File: config.mk
export PLATFORM = ihp-sg13g2
export DESIGN_NAME = timer_irq_gen
export DESIGN_NICKNAME = d
export VERILOG_FILES = /design/src/rtl/timer_irq_gen.sv
export SDC_FILE = /design/constraint.sdc
export NUM_CORES = 1
export LEC_CHECK = 0
export BUFFER_PORTS_ARGS = -buffer_cell sg13g2_buf_1
export CAP_MARGIN = 0
export CORE_MARGIN = 35
export CORE_UTILIZATION = 50
export CTS_BUF_LIST = sg13g2_buf_4
export DETAILED_ROUTE_END_ITERATION = 6
export HOLD_SLACK_MARGIN = 0.1
export PLACE_DENSITY = 0.84
export REMOVE_ABC_BUFFERS = 1
export SLEW_MARGIN = 0
export SYNTH_ARGS = -nofsm -noshare
export SYNTH_HDL_FRONTEND = slang
export SYNTH_SLANG_ARGS = --single-unit
File: constraint.sdc
create_clock -name clk -period 2.5 [get_ports clk]
set_input_delay 0.25 -clock clk [delete_from_list [all_inputs] [get_ports clk]]
set_output_delay 0.25 -clock clk [all_outputs]
set_load 0.05 [all_outputs]
File: src/rtl/timer_irq_gen.sv
// Memory-mapped programmable down-counter timer with one-shot and auto-reload modes.
// Raises irq toward cp0 when the count expires, gated by the CTRL interrupt mask.
module timer_irq_gen #(
    parameter int CNT_W = 32
) (
    input  logic        clk,
    input  logic        reset,
    input  logic [31:0] addr,
    input  logic        we,
    input  logic [31:0] wdata,
    output logic [31:0] rdata,
    output logic        irq
);

    typedef enum logic [1:0] {
        IDLE = 2'd0,
        LOAD = 2'd1,
        CNT  = 2'd2,
        INT  = 2'd3
    } state_t;

    localparam logic [CNT_W-1:0] ONE = CNT_W'(1);

    state_t           state;
    state_t           next_state;
    logic [3:0]       ctrl;
    logic [CNT_W-1:0] preset;
    logic [CNT_W-1:0] count;
    logic             irq_flag;

    logic             wr_ctrl;
    logic             wr_preset;
    logic             load_count;
    logic             dec_count;
    logic             zero_count;
    logic             set_flag;
    logic             clr_flag_hw;
    logic             clr_en;

    logic             en;
    logic [1:0]       mode;
    logic             im;

    assign en   = ctrl[0];
    assign mode = ctrl[2:1];
    assign im   = ctrl[3];

    assign wr_ctrl   = we && (addr[3:2] == 2'd0);
    assign wr_preset = we && (addr[3:2] == 2'd1);

    always_ff @(posedge clk or posedge reset) begin
        if (reset) begin
            state <= IDLE;
        end else begin
            state <= next_state;
        end
    end

    always_comb begin
        next_state  = state;
        load_count  = 1'b0;
        dec_count   = 1'b0;
        zero_count  = 1'b0;
        set_flag    = 1'b0;
        clr_flag_hw = 1'b0;
        clr_en      = 1'b0;
        case (state)
            IDLE: begin
                if (en) begin
                    next_state = LOAD;
                end
            end
            LOAD: begin
                load_count = 1'b1;
                next_state = CNT;
            end
            CNT: begin
                // A preset of 0 expires like a preset of 1; the count never wraps.
                if (!en) begin
                    next_state = IDLE;
                end else if (count > ONE) begin
                    dec_count = 1'b1;
                end else begin
                    zero_count = 1'b1;
                    set_flag   = 1'b1;
                    next_state = INT;
                end
            end
            INT: begin
                if (mode == 2'd1) begin
                    clr_flag_hw = 1'b1;
                    next_state  = LOAD;
                end else begin
                    clr_en     = 1'b1;
                    next_state = IDLE;
                end
            end
            default: begin
                next_state = IDLE;
            end
        endcase
    end

    // A CPU write to CTRL overrides the hardware clearing of EN in the same cycle.
    always_ff @(posedge clk or posedge reset) begin
        if (reset) begin
            ctrl <= 4'd0;
        end else if (wr_ctrl) begin
            ctrl <= wdata[3:0];
        end else if (clr_en) begin
            ctrl[0] <= 1'b0;
        end
    end

    always_ff @(posedge clk or posedge reset) begin
        if (reset) begin
            preset <= '0;
        end else if (wr_preset) begin
            preset <= wdata[CNT_W-1:0];
        end
    end

    always_ff @(posedge clk or posedge reset) begin
        if (reset) begin
            count <= '0;
        end else if (load_count) begin
            count <= preset;
        end else if (dec_count) begin
            count <= count - ONE;
        end else if (zero_count) begin
            count <= '0;
        end
    end

    // Setting the flag on expiry takes priority over a simultaneous software clear.
    always_ff @(posedge clk or posedge reset) begin
        if (reset) begin
            irq_flag <= 1'b0;
        end else if (set_flag) begin
            irq_flag <= 1'b1;
        end else if (clr_flag_hw || wr_ctrl || wr_preset) begin
            irq_flag <= 1'b0;
        end
    end

    assign irq = irq_flag & im;

    always_comb begin
        logic [31:0] preset_ext;
        logic [31:0] count_ext;
        preset_ext              = '0;
        count_ext               = '0;
        preset_ext[CNT_W-1:0]   = preset;
        count_ext[CNT_W-1:0]    = count;
        rdata                   = 32'd0;
        case (addr[3:2])
            2'd0:    rdata = {28'd0, ctrl};
            2'd1:    rdata = preset_ext;
            2'd2:    rdata = count_ext;
            default: rdata = 32'd0;
        endcase
    end

    logic unused_bits;
    assign unused_bits = ^{addr[31:4], addr[1:0], wdata};

endmodule

; Word level (Yosys, flattened, before mapping)
; Cells that the tools add are included.
[op_classes]
add_sub_neg = 1
order_cmp = 1
eq_ne = 8
muxes = 24
bitwise_logic = 1
n_reduce_logical = 10
[op_table]
columns = cell, count
row1 = 2-to-1 mux 32 bit, 3
row2 = case mux 32 bit (3 select lines), 1
row3 = > comparator 32 x 1 -> 1 bit (second input constant), 1
row4 = subtractor 32 x 1 -> 32 bit (second input constant), 1
row5 = 2-to-1 mux 1 bit, 16
row6 = case mux 2 bit (4 select lines), 1
row7 = == test 2 x 1 -> 1 bit (second input constant), 3
row8 = == test 2 bit (second input constant), 3
row9 = 2-to-1 mux 2 bit, 3
row10 = zero test 2 bit, 2
row11 = nonzero test 2 bit, 2
row12 = inequality test 3 bit (second input constant), 1
row13 = nonzero test 3 bit, 1
row14 = logical AND 1 bit, 2
row15 = logical OR 1 bit, 2
row16 = inequality test 2 bit (second input constant), 1
row17 = AND reduction 2 bit, 1
row18 = AND 1 bit, 1
[totals]
regBits = 71
inputBits = 67
output_inout_bits = 33
word_cells = 51

; Depth between registers and ports, before layout
; Gate-level depths: netlist (run 1).
[depth]
ltp_word = 7
depth_mapped = 7
depth_no_buf = 7

; Worst setup path after synthesis (run 1)
; No wires, ideal clock.
[synth_timing]
path_type = input to output
startpoint = input port addr[2]
endpoint = output port rdata[1]
arrival_time_ps = 970
required_time_ps = 2250
slack_ps = 1280
path_stages = 5
n_path_buf = 2
cell_sequence = buf_1 nor2b_1 buf_1 nand2_1 o21ai_1
[synth_via]
elab_chain_len = 2
word_cells_on_any_way = 4
cone_classes = eq/ne (2) / mux (1) / reduce/logical (1)
[synth_rtl]
columns = element, line
row1 = from (decl), 8  ; input logic [31:0] addr,
row2 = "== test 2 bit, or another cell as far along", 156  ; case (addr[3:2])
row3 = case mux 32 bit (3 select lines) *, 156
row4 = to (decl), 11  ; output logic [31:0] rdata,
; Every way passes the cells marked *; elsewhere a longest branch is shown, timed or not.

; Worst setup path in the final report (run 1)
[layout_timing]
startpoint = input port addr[3]
endpoint = output port rdata[17]
; Same word-level chain as after synthesis.

==> reports/metrics.csv, run 1 <==
stage,metric,value,unit
final_layout,cell area after layout,7760,um2
grt,vias in the first global route,3367,
setup_path,worst r2r dst,count[18],
timing,Slew @ Worst Pin,396,ps
yosys,sequential-to-total area share from yosys stat,0.510,
floorplanning,core area,13200,um2
setup_path,cells on worst reg2reg path,7,
timing,min cycle time layout,1740,ps
run_status,outcome,"complete, but fails checks",
clock_network,H-Tree Depth,4,
timing,Fmax,0.576,GHz
floorplanning,Ports,100,
yosys,Netlist cell types,30,
place,Port Buffer Count,69,
setup_path,reg-to-reg setup timing slack,770,ps
power,design internal power,2.66,mW
timing,final worst slack,764,ps
worst_hold_path,WHS Path Cells,2,
drt,DR vias/cell,6.41,
drt,TritonRoute pass-1 iters,4,
grt,Tot GR Track Use,0.0585,
drt,Total Wirelength,15000,um
power,VDD IR-drop max,6.22,mV
floorplanning,die width,187,um
yosys,cell area after synthesis,6820,um2
final_layout,antenna cell count,0,
setup_path,CP max FO,8,
drt,DRT iter0 DRCs,118,
clock_network,# clock sinks,71,
clock_network,Post-CTS Hold Fix Bufs,0,
yosys,post-synthesis simple-gate area fraction,0.158,
place,DP Worst Slack,730,ps
power,Psw,1.16,mW
worst_hold_path,Hold Path End,preset[7],
setup_path,Worst EP arrival,1490,ps
place,dpl cell area,7460,um2
clock_network,post-CTS sizing,0,
clock_network,Post-CTS Setup Bufs,0,
yosys,Synth warnings,1,
yosys,syn avg cell area,17.3,um2
drt,Final ANT Viol Nets,0,
timing,Slew Limit Headroom,0.842,
drt,average wire per standard cell,29.5,um
yosys,"flops & latches, synth",71,
floorplanning,FP Rows,30,
setup_path,Setup CP Type,primary input to output pin,
timing,final setup TNS,0,ps
place,final RePlAce weighted congestion,0.516,
grt,first-pass GRT wire length,22800,um
timing,RSZ-0062 raised after global routing,no,
final_layout,most frequent cells in the layout,"buf_1, dfrbpq_1, a22oi_1",
yosys,largest family of logic cells by synthesized area,compound AO/OA/AOI/OAI gates,
timing,Fin. Hold Viols,0,
grt,initial antenna violation count,0,
yosys,Mapped Cells,394,
clock_network,clk root buf,buf_4,
grt,total grt overflow,0,
clock_network,clk slew on worst S/H paths,40,ps
worst_hold_path,hold wc startpoint,wdata[7],
final_layout,share of layout cells above drive strength 1,0.0667,
timing,crit share post-route,0.694,
final_layout,fin nets,570,
floorplanning,number of tapcells,0,
power,clock group share of total power,0.137,
clock_network,CTS max path bufs,2,
yosys,complex-gate fraction of the synthesized area,0.165,
yosys,post-synthesis mux area share,0.0931,
power,pwr dens,492,nW/um2
clock_network,Num CTS Buffers,17,
drt,number of remaining DRC errors,0,
yosys,xor-xnor portion of the synthesized cell area,0.0192,
drt,WL Metal2,7560,um
final_layout,Area growth syn-to-layout,13.7,%
grt,largest net degree at the start of global routing,17,
setup_path,"Req. time, crit path",2250,ps
setup_path,Critical Path Start Type,primary input,
timing,clk_skew,5.41,ps
timing,final-report setup violation count,0,
power,Sequential Power Share,0.594,
clock_network,CTS tree,built,
timing,max-fanout violation count,1,
run_status,failing checks,max-fanout violations,
floorplanning,Initial Util,0.516,
place,Detailed Place HPWL,11700,um
job,max_cap viols,0,
power,Combinational Power Share,0.269,
power,P_leak,380,nW
clock_network,clock latency on the worst-skew pair,290,ps
final_layout,"most common cell after layout, fill and taps aside",buf_1,
setup_path,Worst setup EP type,output pin,
floorplanning,die height,187,um
drt,WL Metal4,377,um
setup_path,worst reg2reg startpoint,count[24],
worst_hold_path,HP Class,primary input to register,
timing,Max Slew Vio Count,0,
drt,Highest Signal Layer,Metal4,
drt,routed wire length on Metal3,7100,um
power,sw frac,0.303,
drt,total number of vias,3271,
floorplanning,die area,34900,um2
how the worst max path moves through the flow:
stage | startpoint | to | cells after the start
after floorplan | addr[2] | preset[0] | 3
after global placement | addr[3] | rdata[22] | 7
after detailed placement | addr[3] | rdata[22] | 7
after CTS | addr[3] | rdata[22] | 7
after global routing | addr[3] | rdata[17] | 7
final | addr[3] | rdata[17] | 7
routing by layer:
layer	GRT usage	vias to the layer above
Metal1	-	1690
Metal2	0.138	1509
Metal3	0.0987	72
Metal4	0.00115	0
Metal5	0	-
registers in the layout, indices dropped and copies added (netlist names):
signal and cells:
count 32, state 2, ctrl 4, preset 32, irq_flag 1
power by group through the flow:
| stage | sequential (mW) | combinational, mW | clock, mW |
|---|---|---|---|
| floorplan | 2.20 | 0.770 | 0 |
| global placement | 2.26 | 0.978 | 0 |
| detailed placement | 2.28 | 1.02 | 0 |
| CTS | 2.27 | 1.03 | 0.536 |
| global route | 2.30 | 1.13 | 0.582 |
| finish | 2.27 | 1.03 | 0.521 |
synthesized netlist by cell type (all sizes together):
master | number | area, um2
nand3b | 2 | 25.4
nand2 | 24 | 185
nor3 | 3 | 34.5
a21oi | 17 | 160
nor4 | 12 | 196
nand3 | 18 | 163
xor2 | 3 | 43.5
xnor2 | 6 | 87.1
nor2b | 13 | 118
a22oi | 58 | 629
or2 | 3 | 30.8
or4 | 1 | 16.3
and3 | 1 | 12.7
buf | 20 | 163
dfrbpq | 71 | 3480
mux2 | 35 | 635
o21ai | 33 | 299
nor2 | 11 | 79.8
a21o | 3 | 38.1
and4 | 3 | 43.5
inv | 38 | 207
and2 | 5 | 45.4
nand2b | 14 | 127
final cells by class:
class | instances | area (um2)
inverter | 38 | 207
timing repair buffer | 110 | 804
clock buffer | 17 | 247
fill | 707 | 5470
clock inverter | 9 | 49.0
sequential | 71 | 3480
multi-input combinational | 265 | 2970
worst max-delay path, cell delays in order:
cell and delay, ps:
buf_1 130, nor2b_1 330, buf_1 210, buf_1 200
a22oi_1 100, inv_1 40, buf_1 220
kinds of logic (layout without fill, tap and decap cells):
kind of cell | Yosys count | in the layout
compound gates | 111 | 111
buf+inv | 58 | 174
xor+xnor | 9 | 9
flops | 71 | 71
simple gates | 110 | 110
mux | 35 | 35
through the flow:
| stage | utilization | instances | hold WS [ps] | power [mW] |
|---|---|---|---|---|
| after floorplan | - | 374 | 269 | 2.97 |
| after global placement | 0.564 | 484 | 284 | 3.24 |
| after detailed placement | 0.564 | 484 | 286 | 3.30 |
| after CTS | 0.586 | 510 | 124 | 3.83 |
| after global routing | 0.586 | 510 | 108 | 4.02 |
| final | 0.586 | 510 | 146 | 3.82 |
Power figures use the tool's default switching activity.
==> inputs of run 2 (changes only) <==
clock period = 1.6 ns   (was 2.5 ns; I/O delays follow)
==> run 2 against run 1 <==
Effect of this change: the run still ends with max-fanout violations unresolved; design area up 12%; critical endpoint is now count[28]; sequential share of layout area down 4.9 points; sequential cell count unchanged; die area unchanged.
==> reports/metrics.csv, run 2 (synthesized netlist as in run 1, its figures left out) <==
stage,metric,value,unit,change
grt,initial antenna violation count,0,,unchanged
floorplanning,die width,187,um,unchanged
clock_network,clk slew on worst S/H paths,50,ps,about the same
drt,DRT iter0 DRCs,198,,+68%
setup_path,worst r2r dst,count[28],,
floorplanning,number of tapcells,0,,unchanged
final_layout,fillers,615,,-13%
floorplanning,FP Rows,30,,unchanged
timing,final-report setup violation count,0,,unchanged
place,Port Buffer Count,69,,unchanged
timing,max-fanout violation count,1,,unchanged
clock_network,H-Tree Depth,4,,unchanged
power,sw frac,0.303,,about the same
power,clock group share of total power,0.132,,-0.005
final_layout,Area growth syn-to-layout,27.5,%,
power,P_leak,351,nW,-7.5%
clock_network,Num CTS Buffers,17,,unchanged
place,Detailed Place HPWL,12400,um,+5.6%
timing,Slew Limit Headroom,0.835,,-0.00720
place,dpl cells,498,,+2.9%
timing,final setup TNS,0,ps,unchanged
final_layout,register area,3480,um2,unchanged
timing,RSZ-0062 raised after global routing,no,,
power,VDD IR-drop max,9.35,mV,+50%
clock_network,post-CTS sizing,0,,unchanged
clock_network,# clock sinks,71,,unchanged
drt,Total Wirelength,15700,um,+4.8%
setup_path,reg-to-reg setup timing slack,110,ps,-660 ps
grt,first-pass GRT wire length,24000,um,+5.3%
setup_path,"Req. time, crit path",1780,ps,-470 ps
power,pwr dens,716,nW/um2,+46%
worst_hold_path,HP Class,primary input to register,,
drt,DR vias/cell,6.38,,-0.53%
setup_path,Critical Path Start Type,register,,
timing,min cycle time layout,1490,ps,
grt,vias in the first global route,3612,,+7.3%
drt,total number of vias,3547,,+8.4%
drt,WL Metal4,703,um,+86%
setup_path,Crit. Startpoint,count[2],,
grt,largest net degree at the start of global routing,17,,unchanged
setup_path,Setup CP Type,register to register,,
setup_path,Critical Path Max Stage Delay,260,ps,-70 ps
final_layout,share of layout cells above drive strength 1,0.106,,+0.0394
drt,number of remaining DRC errors,0,,unchanged
final_layout,fin nets,616,,+8.1%
power,Psw,1.89,mW,+63%
setup_path,CP max FO,8,,unchanged
final_layout,largest registers,"count: 32 flops, preset: 32 flops, ctrl: 4 flops",,
final_layout,antenna cell count,0,,unchanged
setup_path,Setup crit end,count[28],,
setup_path,cells on worst reg2reg path,6,,-1
floorplanning,die height,187,um,unchanged
grt,Tot GR Track Use,0.0608,,+0.00235
job,max_cap viols,0,,unchanged
clock_network,clock latency on the worst-skew pair,290,ps,about the same
setup_path,slowest CP cell,and4_1,,
drt,TritonRoute pass-1 iters,4,,unchanged
drt,WL Metal2,7960,um,+5.3%
floorplanning,Ports,100,,unchanged
floorplanning,core area,13200,um2,unchanged
setup_path,Worst EP arrival,1670,ps,+180 ps
clock_network,clk root buf,buf_4,,
final_layout,Final Non-Filler Cells,556,,+9.0%
timing,crit share post-route,0.931,,
final_layout,most frequent cells in the layout,"buf_1, dfrbpq_1, a22oi_1",,
clock_network,CTS max path bufs,2,,unchanged
floorplanning,Initial Util,0.516,,unchanged
run_status,outcome,"complete, but fails checks",,
setup_path,worst reg2reg startpoint,count[2],,
timing,Fmax,0.671,GHz,
clock_network,CTS tree,built,,
timing,Slew @ Worst Pin,414,ps,+18.1 ps
power,Combinational Power Share,0.298,,+0.029
final_layout,multi-input logic area,2970,um2,unchanged
timing,clk_skew,11.0,ps,+5.61 ps
drt,average wire per standard cell,28.3,um,-3.9%
power,design internal power,4.34,mW,+63%
setup_path,crit-path most repeated cell,a21o_1,,
timing,Fin. Hold Viols,0,,unchanged
floorplanning,die area,34900,um2,unchanged
power,Sequential Power Share,0.569,,-0.025
place,final RePlAce weighted congestion,0.516,,about the same
setup_path,Worst setup EP type,register,,
setup_path,crit path cell chain,nor4_1 -> and4_1 -> a21o_1 -> buf_1 -> o21ai_1 -> a21o_1,,
grt,total grt overflow,0,,unchanged
timing,Hold WS,197,ps,+51.5 ps
run_status,failing checks,max-fanout violations,,
final_layout,"most common cell after layout, fill and taps aside",buf_1,,
drt,Highest Signal Layer,Metal4,,
timing,Max Slew Vio Count,0,,unchanged
drt,Final ANT Viol Nets,0,,unchanged
drt,routed wire length on Metal3,7080,um,-0.18%
## run 2: layer usage
layer   vias up  global-route usage
Metal5        -                   0
Metal4        0            0.000895
Metal3      125              0.0975
Metal2     1630               0.151
Metal1     1792                   -
## run 2: area by class of cell
cell class / instances / area share
Clock buffer: 17 / 0.0284
Clock inverter: 9 / 0.00563
Inverter: 38 / 0.0238
Multi-Input combinational cell: 265 / 0.342
Sequential cell: 71 / 0.400
Timing Repair Buffer: 156 / 0.201
## run 2: through the flow
step	setup slack, ps	utilization	area, um2	power (mW)
floorplan	-561	-	6660	4.65
global placement	172	0.595	7870	5.24
detailed placement	117	0.596	7880	5.36
CTS	100	0.658	8700	6.23
global route	2.67	0.658	8700	6.52
finish	111	0.658	8700	6.23
## run 2: worst min-delay path by stage
| stage | endpoint | slack [ps] | start | depth (start not counted) |
|---|---|---|---|---|
| 6_report | irq_flag | 200 | we | 4 |
| 5_1_grt | irq_flag | 190 | we | 4 |
| 4_1_cts | irq_flag | 190 | we | 4 |
| 3_5_place_dp | irq_flag | 290 | irq_flag | 2 |
| 2_1_floorplan | ctrl[0] | 260 | wdata[0] | 2 |
| 3_3_place_gp | irq_flag | 290 | irq_flag | 2 |
## run 2: what timing repair did
item / 4_1_cts / 5_1_grt
endpoints found under the hold margin: 36 / 0
setup buffers: 0 / 0
endpoints found under the setup margin: 0 / 2
hold buffers: 32 / 0
## run 2: worst max-delay path, delay by kind of cell, from the launching register on
kind / cells / cell delay (ps)
and+or+nand+nor: 2 / 490
AOI/OAI and AO/OA: 3 / 460
DFF: 1 / 240
buffers and inverters: 1 / 190
## run 2: power by group through the flow
stage               Sequential [mW]  Clock, mW  Combinational, mW
finish                         3.55      0.825               1.86
CTS                            3.54      0.840               1.85
global route                   3.60      0.908               2.02
detailed placement             3.57          0               1.79
floorplan                      3.44          0               1.20
global placement               3.53          0               1.71
==> inputs of run 3 (changes only) <==
PLACE_DENSITY = 0.73   (was 0.84)
==> run 3 against run 2 <==
Effect of this change: the flow still finishes with violations (max-fanout violations); sequential power hardly changed; sequential share of layout area up 0.13 points; via count is 3.3% lower; global-route usage is essentially flat; design area decreased by 0.33%; critical path type unchanged; highest routed layer is now Metal5.
==> reports/metrics.csv, run 3 (synthesized netlist as in run 1, its figures left out) <==
stage,metric,value,unit,change
timing,Slew Limit Headroom,0.875,,+0.0402
drt,average wire per standard cell,27.7,um,-2.1%
run_status,outcome,"complete, but fails checks",,
floorplanning,core area,13200,um2,unchanged
worst_hold_path,WHS Path Cells,4,,unchanged
setup_path,cells on worst reg2reg path,6,,unchanged
power,P_leak,345,nW,-1.7%
final_layout,Area growth syn-to-layout,27.1,%,
floorplanning,Initial Util,0.516,,unchanged
place,final RePlAce weighted congestion,0.501,,-2.9%
timing,Slew @ Worst Pin,313,ps,-101 ps
timing,clk_skew,7.41,ps,-3.62 ps
worst_hold_path,HP Class,primary input to register,,
floorplanning,die width,187,um,unchanged
setup_path,Worst EP arrival,1580,ps,-90 ps
floorplanning,FP Rows,30,,unchanged
timing,final worst slack,172,ps,+61.6 ps
timing,final-report setup violation count,0,,unchanged
final_layout,Final Non-Filler Cells,554,,-0.36%
place,dpl cells,496,,-0.40%
final_layout,Post-Route Utilization,0.655,,-0.00220
drt,total number of vias,3430,,-3.3%
timing,max-fanout violation count,1,,unchanged
grt,first-pass GRT wire length,24100,um,+0.45%
clock_network,clk root buf,buf_4,,
floorplanning,die area,34900,um2,unchanged
timing,Max Slew Vio Count,0,,unchanged
setup_path,Worst setup EP type,register,,
floorplanning,Ports,100,,unchanged
setup_path,Setup CP Type,register to register,,
grt,vias in the first global route,3575,,-1.0%
setup_path,reg-to-reg setup timing slack,170,ps,+60 ps
timing,min cycle time layout,1430,ps,-61.6 ps
clock_network,Num CTS Buffers,17,,unchanged
clock_network,# clock sinks,71,,unchanged
final_layout,most frequent cells in the layout,"buf_1, dfrbpq_1, a22oi_1",,
final_layout,cell area after layout,8670,um2,-0.33%
job,max_cap viols,0,,unchanged
final_layout,fin nets,614,,-0.32%
timing,Fin. Hold Viols,0,,unchanged
floorplanning,die height,187,um,unchanged
timing,crit share post-route,0.892,,-0.0385
drt,Total Wirelength,15400,um,-2.5%
place,Port Buffer Count,69,,unchanged
drt,Final ANT Viol Nets,0,,unchanged
drt,DR vias/cell,6.19,,-2.9%
power,VDD IR-drop max,7.97,mV,-15%
floorplanning,number of tapcells,0,,unchanged
clock_network,Post-CTS Hold Fix Bufs,32,,unchanged
run_status,failing checks,max-fanout violations,,
timing,final setup TNS,0,ps,unchanged
setup_path,"Req. time, crit path",1750,ps,-30 ps
timing,Fmax,0.700,GHz,+4.3%
drt,number of remaining DRC errors,0,,unchanged
setup_path,CP max FO,8,,unchanged
clock_network,clk slew on worst S/H paths,40,ps,about the same
clock_network,H-Tree Depth,4,,unchanged
final_layout,fillers,655,,+6.5%
power,pwr dens,710,nW/um2,-0.86%
drt,TritonRoute pass-1 iters,5,,+1
final_layout,register area,3480,um2,unchanged
clock_network,CTS tree,built,,
drt,DRT iter0 DRCs,140,,-29%
final_layout,multi-input logic area,2970,um2,unchanged
grt,Tot GR Track Use,0.0609,,+0.000113
final_layout,antenna cell count,0,,unchanged
grt,initial antenna violation count,0,,unchanged
grt,total grt overflow,0,,unchanged
power,PnR Total Power,6.16,mW,-1.2%
final_layout,share of layout cells above drive strength 1,0.101,,-0.00503
place,Detailed Place HPWL,11800,um,-5.0%
final_layout,"most common cell after layout, fill and taps aside",buf_1,,
grt,largest net degree at the start of global routing,17,,unchanged
clock_network,CTS max path bufs,2,,unchanged
setup_path,Critical Path Start Type,register,,
clock_network,clock latency on the worst-skew pair,280,ps,about the same
worst_hold_path,Hold Path End,irq_flag,,
worst_hold_path,hold wc startpoint,we,,
place,dpl cell area,7850,um2,-0.37%
clock_network,Post-CTS Setup Bufs,0,,unchanged
final_layout,largest registers,"count: 32 flops, preset: 32 flops, ctrl: 4 flops",,
timing,Hold WS,169,ps,-28.2 ps
timing,RSZ-0062 raised after global routing,no,,
place,DP Worst Slack,186,ps,+69.3 ps
clock_network,post-CTS sizing,0,,unchanged
setup_path,worst r2r dst,count[30],,
setup_path,worst reg2reg startpoint,count[4],,
[run 3: cell count changes in the layout (fill, tap and decap cells not counted), sizes merged]
cell / delta
buf: -2
[run 3: final cells by class]
cell class | count | area share
clock inverters | 9 | 0.00565
repair buffers | 154 | 0.198
clock buffers | 17 | 0.0285
inverters | 38 | 0.0239
multi-input cells | 265 | 0.343
flip-flops and latches | 71 | 0.401
[run 3: power breakdown]
| group | internal, mW | total (mW) | switching, mW |
|---|---|---|---|
| Clock | 0.403 | 0.829 | 0.425 |
| Combinational | 0.795 | 1.80 | 1.00 |
| Sequential | 3.14 | 3.53 | 0.393 |
| Total | 4.33 | 6.16 | 1.82 |
[run 3: how the worst max path moves through the flow]
stage,depth (start not counted),to,slack (ps),start
after floorplan,3,preset[0],-560,addr[2]
after global placement,6,preset[15],210,addr[2]
after detailed placement,6,preset[17],190,addr[2]
after CTS,6,count[5],150,count[27]
after global routing,6,count[30],20,count[4]
final,6,count[30],170,count[4]
[run 3: critical path, stage by stage, from the launching register on]
cell	delay [ps]
dfrbpq_1	220
nor4_2	230
nand2_2	190
nor3_2	250
and4_1	230
xnor2_1	70
o21ai_1	100
[run 3: routing by layer]
| layer | wire length (um) | up-vias | global-route usage |
|---|---|---|---|
| Metal5 | 24 | - | 0 |
| Metal4 | 551 | 2 | 0 |
| Metal3 | 6790 | 99 | 0.0971 |
| Metal2 | 7990 | 1551 | 0.152 |
| Metal1 | - | 1778 | - |
